===== config.mk =====
export PLATFORM = asap7
export DESIGN_NAME = regfile_write_arbiter
export DESIGN_NICKNAME = d
export VERILOG_FILES = /design/src/rtl/regfile_write_arbiter.sv
export SDC_FILE = /design/constraint.sdc
export NUM_CORES = 1
export LEC_CHECK = 0
export ABC_AREA = 1
export BUFFER_PORTS_ARGS = -buffer_cell BUFx2_ASAP7_75t_R
export CAP_MARGIN = 40
export CELL_PAD_IN_SITES_DETAIL_PLACEMENT = 2
export CELL_PAD_IN_SITES_GLOBAL_PLACEMENT = 2
export CORE_AREA = 0.5 0.5 8.8 15.2
export CORNER = BC
export DETAILED_ROUTE_END_ITERATION = 8
export DIE_AREA = 0 0 9.3 15.7
export PLACE_DENSITY_LB_ADDON = 0.1
export SETUP_SLACK_MARGIN = 40.0
export SLEW_MARGIN = 20
export SYNTH_ARGS = -nofsm -noshare
export SYNTH_HDL_FRONTEND = slang
export SYNTH_SLANG_ARGS = --single-unit

===== constraint.sdc =====
# times in ps, capacitances in fF
create_clock -name clk -period 280 [get_ports clk]
set_clock_uncertainty 20 [all_clocks]
set_input_delay 56 -clock clk [delete_from_list [all_inputs] [get_ports clk]]
set_output_delay 56 -clock clk [all_outputs]
set_load 1 [all_outputs]

===== src/rtl/regfile_write_arbiter.sv =====
// Round-robin arbiter sharing the single register-file write port
// among NUM_REQ writeback sources, with a registered write stage.
module regfile_write_arbiter #(
   parameter int NUM_REQ = 2,
   parameter int ADDR_W  = 5,
   parameter int DATA_W  = 32,
   localparam int ID_W   = (NUM_REQ > 1) ? $clog2(NUM_REQ) : 1
) (
   input  logic                      clk,
   input  logic                      reset,
   input  logic                      enable,
   input  logic [NUM_REQ-1:0]        req_valid,
   input  logic [NUM_REQ*ADDR_W-1:0] req_addr,
   input  logic [NUM_REQ*DATA_W-1:0] req_data,
   output logic [NUM_REQ-1:0]        req_ready,
   output logic                      we3,
   output logic [ADDR_W-1:0]         wa3,
   output logic [DATA_W-1:0]         wd3,
   output logic [ID_W-1:0]           grant_id
);

   logic [ID_W-1:0]   ptr;
   logic              found;
   logic [ID_W-1:0]   grant_idx;
   logic [ADDR_W-1:0] sel_addr;
   logic [DATA_W-1:0] sel_data;
   logic              xfer;

   // Index k positions past p, wrapped into 0..NUM_REQ-1.
   function automatic logic [ID_W-1:0] wrap_idx(
      input logic [ID_W-1:0] p,
      input int              k
   );
      int s;
      s = int'(p) + k;
      if (s >= NUM_REQ) begin
         s = s - NUM_REQ;
      end
      return ID_W'(s);
   endfunction

   // Round-robin search starting one past the last winner.
   always_comb begin
      found     = 1'b0;
      grant_idx = '0;
      for (int k = 1; k <= NUM_REQ; k++) begin
         if (!found && req_valid[wrap_idx(ptr, k)]) begin
            found     = 1'b1;
            grant_idx = wrap_idx(ptr, k);
         end
      end
   end

   // Ready is one-hot on the winner; stall or reset grants nothing.
   always_comb begin
      req_ready = '0;
      if (enable && !reset && found) begin
         req_ready[grant_idx] = 1'b1;
      end
   end

   assign xfer = |(req_valid & req_ready);

   // Steer the winning requester's address and data to the write stage.
   always_comb begin
      sel_addr = '0;
      sel_data = '0;
      for (int i = 0; i < NUM_REQ; i++) begin
         if (grant_idx == ID_W'(i)) begin
            sel_addr = req_addr[i*ADDR_W +: ADDR_W];
            sel_data = req_data[i*DATA_W +: DATA_W];
         end
      end
   end

   // Register the accepted write; x0 targets complete but never assert we3.
   always_ff @(posedge clk or posedge reset) begin
      if (reset) begin
         ptr      <= ID_W'(NUM_REQ - 1);
         we3      <= 1'b0;
         wa3      <= '0;
         wd3      <= '0;
         grant_id <= '0;
      end else if (xfer) begin
         ptr      <= grant_idx;
         we3      <= (sel_addr != '0);
         wa3      <= sel_addr;
         wd3      <= sel_data;
         grant_id <= grant_idx;
      end else begin
         we3      <= 1'b0;
      end
   end

   a_ready_onehot: assert property (
      @(posedge clk) disable iff (reset) $onehot0(req_ready));

   a_stall_no_ready: assert property (
      @(posedge clk) disable iff (reset) !enable |-> (req_ready == '0));

   a_ready_has_valid: assert property (
      @(posedge clk) disable iff (reset) ((req_ready & ~req_valid) == '0));

endmodule


===== asap7_excerpts/config.mk =====
# Excerpt of asap7/config.mk
# A value set with ?= is a default, which the design's own settings replace.
export DONT_USE_CELLS          = *x1p*_ASAP7* *xp*_ASAP7*
export DONT_USE_CELLS          += SDF* ICG*
export PLACE_DENSITY ?= 0.60
export MIN_ROUTING_LAYER       ?= M2
export MIN_CLK_ROUTING_LAYER   ?= M4
export MAX_ROUTING_LAYER       ?= M7

===== asap7_excerpts/tech.lef =====
# Excerpt of asap7/lef/asap7_tech_1x_201209.lef
LAYER M1
  TYPE ROUTING ;
  DIRECTION VERTICAL ;
  PITCH 0.036 ;
  WIDTH 0.018 ;
END M1
LAYER M2
  TYPE ROUTING ;
  DIRECTION HORIZONTAL ;
  WIDTH 0.018 ;
  PITCH 0.045 0.036 ;
END M2
LAYER M3
  TYPE ROUTING ;
  DIRECTION VERTICAL ;
  PITCH 0.036 ;
  WIDTH 0.018 ;
END M3
LAYER M4
  TYPE ROUTING ;
  DIRECTION HORIZONTAL ;
  PITCH 0.048 ;
  WIDTH 0.024 ;
END M4
LAYER M5
  TYPE ROUTING ;
  DIRECTION VERTICAL ;
  PITCH 0.048 ;
  WIDTH 0.024 ;
END M5
LAYER M6
  TYPE ROUTING ;
  DIRECTION HORIZONTAL ;
  PITCH 0.064 ;
  WIDTH 0.032 ;
END M6
LAYER M7
  TYPE ROUTING ;
  DIRECTION VERTICAL ;
  PITCH 0.064 ;
  WIDTH 0.032 ;
  TYPE ROUTING ;
  DIRECTION VERTICAL ;
END M7
# Excerpt of asap7/lef/asap7sc7p5t_28_R_1x_220121a.lef
SITE asap7sc7p5t
  CLASS CORE ;
  SIZE 0.054 BY 0.270 ;
END asap7sc7p5t

===== asap7_excerpts/setRC.tcl =====
# Excerpt of asap7/setRC.tcl
# Resistance in kohm and capacitance in fF, per um of wire. Final timing uses extracted values instead.
set_layer_rc -layer M2 -resistance 4.62311E-02 -capacitance 1.84542E-01
set_layer_rc -layer M3 -resistance 3.63251E-02 -capacitance 1.53955E-01
set_layer_rc -layer M4 -resistance 2.03083E-02 -capacitance 1.89434E-01
set_layer_rc -layer M5 -resistance 1.93005E-02 -capacitance 1.71593E-01
set_layer_rc -layer M6 -resistance 1.18619E-02 -capacitance 1.76146E-01
set_layer_rc -layer M7 -resistance 1.25311E-02 -capacitance 1.47030E-01
set_wire_rc -signal -resistance 3.23151E-02 -capacitance 1.73323E-01
set_wire_rc -clock -resistance 5.13971E-02 -capacitance 1.44549E-01

===== asap7_excerpts/cells.lib =====
/* An excerpt, not the whole library; the values are those that the flow read. It holds, for a
   selection of cell families, the type with the most total area after synthesis. Some cells of the
   worst setup path after synthesis are included. Delay tables are given for some arcs of that path.
   Of an arc's conditions, only those that set its delay on the path are kept. All files have the
   units and conditions of the first. Everything else is left out. */
/* asap7/lib/NLDM/asap7sc7p5t_AO_RVT_FF_nldm_211120.lib.gz */
library (asap7sc7p5t_AO_RVT_FF_nldm_211120) {
  delay_model : table_lookup;
  capacitive_load_unit (1,ff);
  leakage_power_unit : "1pW";
  time_unit : "1ps";
  voltage_unit : "1V";
  nom_temperature : 0;
  nom_voltage : 0.77;
  operating_conditions (PVT_0P77V_0C) {
    process : 1;
    temperature : 0;
    voltage : 0.77;
  }
  lu_table_template (delay_template_7x7_x1) {
    variable_1 : input_net_transition;
    variable_2 : total_output_net_capacitance;
  }
  cell (AO21x1_ASAP7_75t_R) {
    area : 0.08748;
    leakage_power () {
      value : 82.0151;
    }
    pin (Y) {
      direction : output;
      function : "(A1 * A2) + (B)";
      max_capacitance : 46.08;
    }
    pin (A1) {
      direction : input;
      capacitance : 0.620008;
    }
    pin (A2) {
      direction : input;
      capacitance : 0.634173;
    }
    pin (B) {
      direction : input;
      capacitance : 0.634463;
    }
  }
  cell (AOI21x1_ASAP7_75t_R) {
    area : 0.11664;
    pin (Y) {
      direction : output;
      function : "(!A1 * !B) + (!A2 * !B)";
      max_capacitance : 23.04;
      timing () {
        related_pin : "B";
        timing_sense : negative_unate;
        timing_type : combinational;
        when : "(A1 * !A2)";
        cell_rise (delay_template_7x7_x1) {
          index_1 ("5, 10, 20, 40, 80, 160, 320");
          index_2 ("0.36, 0.72, 1.44, 2.88, 5.76, 11.52, 23.04");
          values ( \
            "6.58224, 7.57425, 9.47029, 13.229, 20.5693, 35.1955, 64.3612", \
            "8.05003, 9.04459, 10.9626, 14.6989, 22.0752, 36.696, 65.8836", \
            "10.1169, 11.4443, 13.8547, 17.8818, 25.2913, 39.8242, 68.9943", \
            "12.9424, 14.6526, 17.8209, 23.0963, 31.6689, 46.3363, 75.462", \
            "16.785, 19.029, 23.0274, 29.9133, 41.2563, 59.0409, 88.1461", \
            "22.3696, 25.2988, 30.3598, 39.3327, 54.1722, 77.5126, 113.554", \
            "30.5717, 34.2711, 40.972, 52.4448, 71.599, 102.22, 149.492" \
          );
        }
      }
    }
    pin (A1) {
      direction : input;
      capacitance : 1.23979;
    }
    pin (A2) {
      direction : input;
      capacitance : 1.08977;
    }
    pin (B) {
      direction : input;
      capacitance : 1.24162;
    }
  }
}
/* asap7/lib/NLDM/asap7sc7p5t_INVBUF_RVT_FF_nldm_220122.lib.gz */
library (asap7sc7p5t_INVBUF_RVT_FF_nldm_211120) {
  lu_table_template (delay_template_7x7_x1) {
    variable_1 : input_net_transition;
    variable_2 : total_output_net_capacitance;
  }
  cell (BUFx6f_ASAP7_75t_R) {
    area : 0.1458;
    pin (Y) {
      direction : output;
      function : "A";
      max_capacitance : 184.32;
      timing () {
        related_pin : "A";
        timing_sense : positive_unate;
        timing_type : combinational;
        cell_rise (delay_template_7x7_x1) {
          index_1 ("5, 10, 20, 40, 80, 160, 320");
          index_2 ("2.88, 5.76, 11.52, 23.04, 46.08, 92.16, 184.32");
          values ( \
            "11.1796, 12.8783, 15.8158, 21.211, 31.6714, 52.4367, 93.878", \
            "12.7552, 14.4453, 17.3573, 22.7503, 33.1754, 54.0266, 95.4381", \
            "15.2904, 17.0001, 19.9247, 25.3504, 35.7968, 56.5456, 97.9057", \
            "18.7636, 20.5212, 23.5191, 28.9429, 39.4394, 60.216, 101.649", \
            "23.2679, 25.1298, 28.2278, 33.6601, 44.03, 64.9119, 106.453", \
            "28.7549, 30.8306, 34.1025, 39.6278, 50.11, 70.8639, 112.367", \
            "34.8474, 37.2272, 40.9109, 46.8083, 57.3144, 77.7961, 119.399" \
          );
        }
      }
    }
    pin (A) {
      direction : input;
      capacitance : 1.33316;
    }
  }
  cell (INVx1_ASAP7_75t_R) {
    area : 0.04374;
    leakage_power () {
      value : 32.6162;
    }
    pin (Y) {
      direction : output;
      function : "!A";
      max_capacitance : 46.08;
    }
    pin (A) {
      direction : input;
      capacitance : 0.683716;
    }
  }
  cell (INVx2_ASAP7_75t_R) {
    area : 0.05832;
    pin (Y) {
      direction : output;
      function : "!A";
      max_capacitance : 92.16;
      timing () {
        related_pin : "A";
        timing_sense : negative_unate;
        timing_type : combinational;
        cell_rise (delay_template_7x7_x1) {
          index_1 ("5, 10, 20, 40, 80, 160, 320");
          index_2 ("1.44, 2.88, 5.76, 11.52, 23.04, 46.08, 92.16");
          values ( \
            "4.89116, 6.83512, 10.7036, 18.2808, 33.4802, 63.7118, 124.294", \
            "6.27745, 8.52927, 12.3304, 19.9639, 35.1223, 65.3697, 125.889", \
            "8.25895, 11.2629, 15.8389, 23.4689, 38.5453, 68.7406, 129.233", \
            "10.978, 14.9511, 21.1601, 30.3434, 45.7047, 75.9444, 136.188", \
            "14.7425, 20.1642, 28.4331, 40.8575, 59.4439, 89.9515, 150.031", \
            "20.3441, 27.3995, 38.5863, 55.3843, 80.322, 117.479, 178.268", \
            "28.7247, 38.2065, 52.6754, 75.2637, 109.333, 159.068, 234.122" \
          );
        }
      }
    }
    pin (A) {
      direction : input;
      capacitance : 1.32045;
    }
  }
}
/* asap7/lib/NLDM/asap7sc7p5t_SIMPLE_RVT_FF_nldm_211120.lib.gz */
library (asap7sc7p5t_SIMPLE_RVT_FF_nldm_250407) {
  cell (NAND2x1_ASAP7_75t_R) {
    area : 0.08748;
    cell_leakage_power : 73.0228;
    leakage_power () {
      value : 73.0228;
    }
    pin (Y) {
      direction : output;
      function : "(!A) + (!B)";
      max_capacitance : 46.08;
    }
    pin (A) {
      direction : input;
      capacitance : 1.07898;
    }
    pin (B) {
      direction : input;
      capacitance : 1.08055;
    }
  }
  cell (NOR2x1_ASAP7_75t_R) {
    area : 0.08748;
    cell_leakage_power : 45.8729;
    leakage_power () {
      value : 45.8729;
    }
    pin (Y) {
      direction : output;
      function : "(!A * !B)";
      max_capacitance : 46.08;
    }
    pin (A) {
      direction : input;
      capacitance : 1.08944;
    }
    pin (B) {
      direction : input;
      capacitance : 1.10419;
    }
  }
}
/* asap7/lib/NLDM/asap7sc7p5t_SEQ_RVT_FF_nldm_220123.lib */
library (asap7sc7p5t_SEQ_RVT_FF_nldm_220123) {
  cell (DFFASRHQNx1_ASAP7_75t_R) {
    area : 0.37908;
    leakage_power () {
      value : 190.671;
    }
    pin (QN) {
      direction : output;
      function : "IQN";
      max_capacitance : 46.08;
    }
    pin (CLK) {
      direction : input;
      capacitance : 0.503152;
    }
    pin (D) {
      direction : input;
      capacitance : 0.623429;
    }
    pin (RESETN) {
      direction : input;
      capacitance : 0.802909;
    }
    pin (SETN) {
      direction : input;
      capacitance : 1.16446;
    }
    ff (IQN,IQNN) {
      clear : "!SETN";
      clocked_on : "CLK";
      next_state : "!D";
      preset : "!RESETN";
    }
  }
}

==> Cells and area after synthesis, for the excerpt's cell types <==
{ "synth_cells_by_type": {"columns": ["cell_type", "count", "area_um2"], "rows": [
  ["DFFASRHQNx1", 40, 15.163],
  ["NAND2x1", 48, 4.199],
  ["AO21x1", 43, 3.762],
  ["INVx1", 49, 2.143],
  ["NOR2x1", 22, 1.925],
  ["BUFx6f", 2, 0.292],
  ["AOI21x1", 2, 0.233],
  ["INVx2", 3, 0.175],
  ["types not in the excerpt (8)", 48, 5.016],
  ["total", 257, 32.907]
]} }

==> Slew, load and delay along the worst setup path after synthesis <==
No wires, ideal clock.
{ "synth_path_start": {"path_type": "input to output", "port_arrival_ps": 56.0} }
{ "synth_path_arcs": {"columns": ["cell_type", "arc", "edges", "input_slew_ps", "fanout", "load_cap_fF", "cell_delay_ps"], "rows": [
  ["INVx3", "A->Y", "fall->rise", 0.0, 41, 33.55, 31.1],
  ["NAND2x1", "B->Y", "rise->fall", 68.7, 1, 1.24, 12.9],
  ["AOI21x1", "B->Y", "fall->rise", 19.0, 5, 4.75, 22.4],
  ["NAND2x1", "B->Y", "rise->fall", 33.8, 1, 1.32, 11.1],
  ["INVx2", "A->Y", "fall->rise", 14.6, 6, 7.33, 16.0],
  ["BUFx6f", "A->Y", "rise->rise", 24.3, 10, 11.79, 20.8]
]} }
{ "synth_capture": {"t_arrival_ps": 170.3, "required_ps": 204.0, "setup_slack_ps": 33.7} }

==> results by group <==
Min path
  – Start point of the worst hold path: req_data[30]
  – Worst min-delay path category: in -> reg

Setup path
  – Launch point of the critical path: ptr
  – Worst reg2reg startpoint: ptr
  – Slowest cell on the critical path: DFFASRHQNx1_ASAP7_75t_R
  – Cells along the critical path: INVx1 -> AOI21x1 -> NAND2x1 -> INVx3 -> BUFx2
  – Crit start category: flop
  – Setup Crit Path Kind: reg -> out
  – Worst-path maximum fanout: 2
  – Kind of end point of the critical path: output pin
  – CP peak stage delay: 48 ps
  – Arrival time reported for the critical path endpoint: 153 ps
  – Data required time at the worst endpoint: 204 ps

Clocking
  – Clk Tree Root Cell: BUFx4_ASAP7_75t_R
  – H-tree level count: 2
  – Count of cells resized by post-cts repair: 0
  – CTS tree: done
  – Number of buffers between clock root and the deepest sink: 2
  – Latest clock arrival within the worst-skew pair: 42 ps
  – Clock slew at reported path FFs: 18 ps
  – Number of buffers created by CTS: 5
  – TritonCTS Sinks: 40

Layout
  – Net count of the finished layout: 499
  – Fill cell instance count of the final layout: 830
  – Diodes inserted: 0
  – Area growth from synthesis to final layout: 43.0%
  – Final standard cell area without fillers: 47.0 sq um
  – Fraction of final layout cells sized beyond drive strength 1: 38.0%

Routing
  – Total vias in the final route: 2,664
  – Routed wire length: 841 um
  – M3 WL: 459 um
  – Final ANT Viol Nets: 0
  – Initial drt markers: 28
  – DR vias/cell: 5.04
  – First-pass iteration count of the detailed router: 2
  – Drt wl/cell: 1.59 um
  – Sum of M4 wire segment lengths after detailed routing: 64 um
  – Length of routed wiring on M2: 256 um
  – DRC violations left: 0

Power
  – Power density over the cells: 12,900 nW/um^2
  – Total Power: 609 uW
  – Worst supply voltage drop on vdd: 2.37 mV
  – Reported leakage power: 21.8 nW

Global routing
  – Total congestion overflow: 0
  – Global-route wire length before repair: 1330 um
  – Pin count of the biggest net entering global routing: 41
  – Total GRT Usage: 7.36%
  – Via count of the first global-routing pass: 2,986

STA
  – Worst Tran Pin Value: 92.4 ps
  – Final period utilization: 81.9%
  – Unrepaired setup endpoints after global routing: false
  – Count of endpoints failing hold in the final timing report: 0
  – FMAX: 4.36 GHz
  – Setup TNS: 0 ps
  – Smallest hold slack: 2.20 ps
  – Final setup viols: 0
  – Number of pins with negative max-slew slack in the final report: 0
  – Min cycle time layout: 229 ps
  – Worst slew slack as a fraction of its limit: 71.1%

Placement
  – Count of input and output buffers: 119
  – Final weighted congestion in routability-driven placement: 0.520
  – Half-perimeter wire length after detailed placement: 674 um
  – Placed inst area: 46.1 sq um

Die
  – Io pins: 120
  – Die boundary height: 15.7 um
  – Floorplan Core Area: 120 sq um
  – Die outline width: 9.30 um
  – Die area: 146 sq um
  – Initial Util: 27.5%
  – Number of rows in the core area: 54

Synthesis
  – Number of instances in the synthesized netlist: 257
  – Synth Area per Inst: 0.128 sq um
  – Number of different library cells in the post-synthesis netlist: 16
  – Cell Area, Synth: 32.9 sq um
  – YS warnings: 1
  – Sequential cell area fraction in the yosys report: 46.1%
  – Total of flip-flops plus latches after synthesis: 40

Job
  – Count of maximum capacitance violations: 0

Outcome
  – Run status: finished clean
## final cells by class
cell class                      instances  area, sq um  share of cell area, %
Sequential cell                        40         15.2                   32.2
Clock buffer                            8        0.831                   1.77
Tie cell                               40         1.75                   3.72
Timing Repair Buffer                  129         9.59                   20.4
Multi-Input combinational cell        150         14.1                   29.9
Inverter                               54         2.48                   5.27
Tap cell                              108         3.15                   6.69
## logic make-up after synthesis
group | share of synthesized area [%]
AOI/OAI and AO/OA | 19.4
buffers and inverters | 11.0
DFF | 46.1
other | 0.133
and+or+nand+nor | 23.4
## worst max-delay path, delay by kind of cell (launching register included)
family	cells	cell delay, ps
DFF	1	48
AOI/OAI and AO/OA	1	13
and+or+nand+nor	1	16
buffers and inverters	3	34
## metal layers
layer,vias up,track usage [%],part of all wire [%]
M1,1065,-,-
M2,1370,11.7,30
M3,153,17.1,55
M4,74,2.85,7.6
M5,2,3.81,7.3
M6,0,0,0
M7,-,0,0
## worst paths after layout
| kind | to | slack (ps) | cells after the start |
|---|---|---|---|
| min reg2reg | wa3[0] | 19 | 1 |
| max reg2reg | we3 | 77 | 8 |
| min | wd3[30] | 2 | 3 |
| min in group asynchronous | wd3[16] | 22 | 3 |
| max in group asynchronous | ptr | 174 | 3 |
| max | req_ready[1] | 51 | 5 |
## sequential cells by signal, summed over array words and instances, names as in the netlist
register and cells:
wa3 5, we3 1, ptr 1, grant_id 1, wd3 32
## stage by stage
step	setup WS (ps)	util (%)	instances
finish	50.5	39.3	529
global route	44.6	39.3	529
CTS	49.4	39.3	528
detailed placement	46.8	38.5	519
global placement	47.1	38.5	519
floorplan	42.7	-	296
## synth_stat cells
cell type                number  area (sq um)
BUFx3_ASAP7_75t_R             6         0.525
NOR2x1_ASAP7_75t_R           22          1.92
AND2x2_ASAP7_75t_R           18          1.57
OAI21x1_ASAP7_75t_R           3         0.350
BUFx4f_ASAP7_75t_R            1         0.117
INVx3_ASAP7_75t_R             2         0.146
TIEHIx1_ASAP7_75t_R           1        0.0437
DFFASRHQNx1_ASAP7_75t_R      40          15.2
BUFx2_ASAP7_75t_R             3         0.219
AO21x1_ASAP7_75t_R           43          3.76
AOI21x1_ASAP7_75t_R           2         0.233
AOI22x1_ASAP7_75t_R          14          2.04
NAND2x1_ASAP7_75t_R          48          4.20
INVx2_ASAP7_75t_R             3         0.175
BUFx6f_ASAP7_75t_R            2         0.292
INVx1_ASAP7_75t_R            49          2.14
## layout by cell type, fill, tap and decap left out, types with 5 or more instances in the layout
cell                     synthesis  routed
AND2x2_ASAP7_75t_R              18      18
DFFASRHQNx1_ASAP7_75t_R         40      40
AOI22x1_ASAP7_75t_R             14      14
BUFx3_ASAP7_75t_R                6       8
BUFx4_ASAP7_75t_R                0       5
INVx1_ASAP7_75t_R               49      49
BUFx2_ASAP7_75t_R                3     122
NOR2x1_ASAP7_75t_R              22      22
NAND2x1_ASAP7_75t_R             48      48
AO21x1_ASAP7_75t_R              43      43
TIEHIx1_ASAP7_75t_R              1      40
## where the power goes
part           switching, mW  internal [mW]
clock                 0.0701         0.0679
sequential            0.0207          0.226
combinational          0.110          0.115
total                  0.200          0.408
## repair_timing
item | CTS | global route
endpoints found under the hold margin | 0 | 1
setup buffers | 1 | 0
hold buffers | 0 | 1
setup endpoints to repair | 1 | 0
No activity file was read; power rests on OpenSTA's default activity.
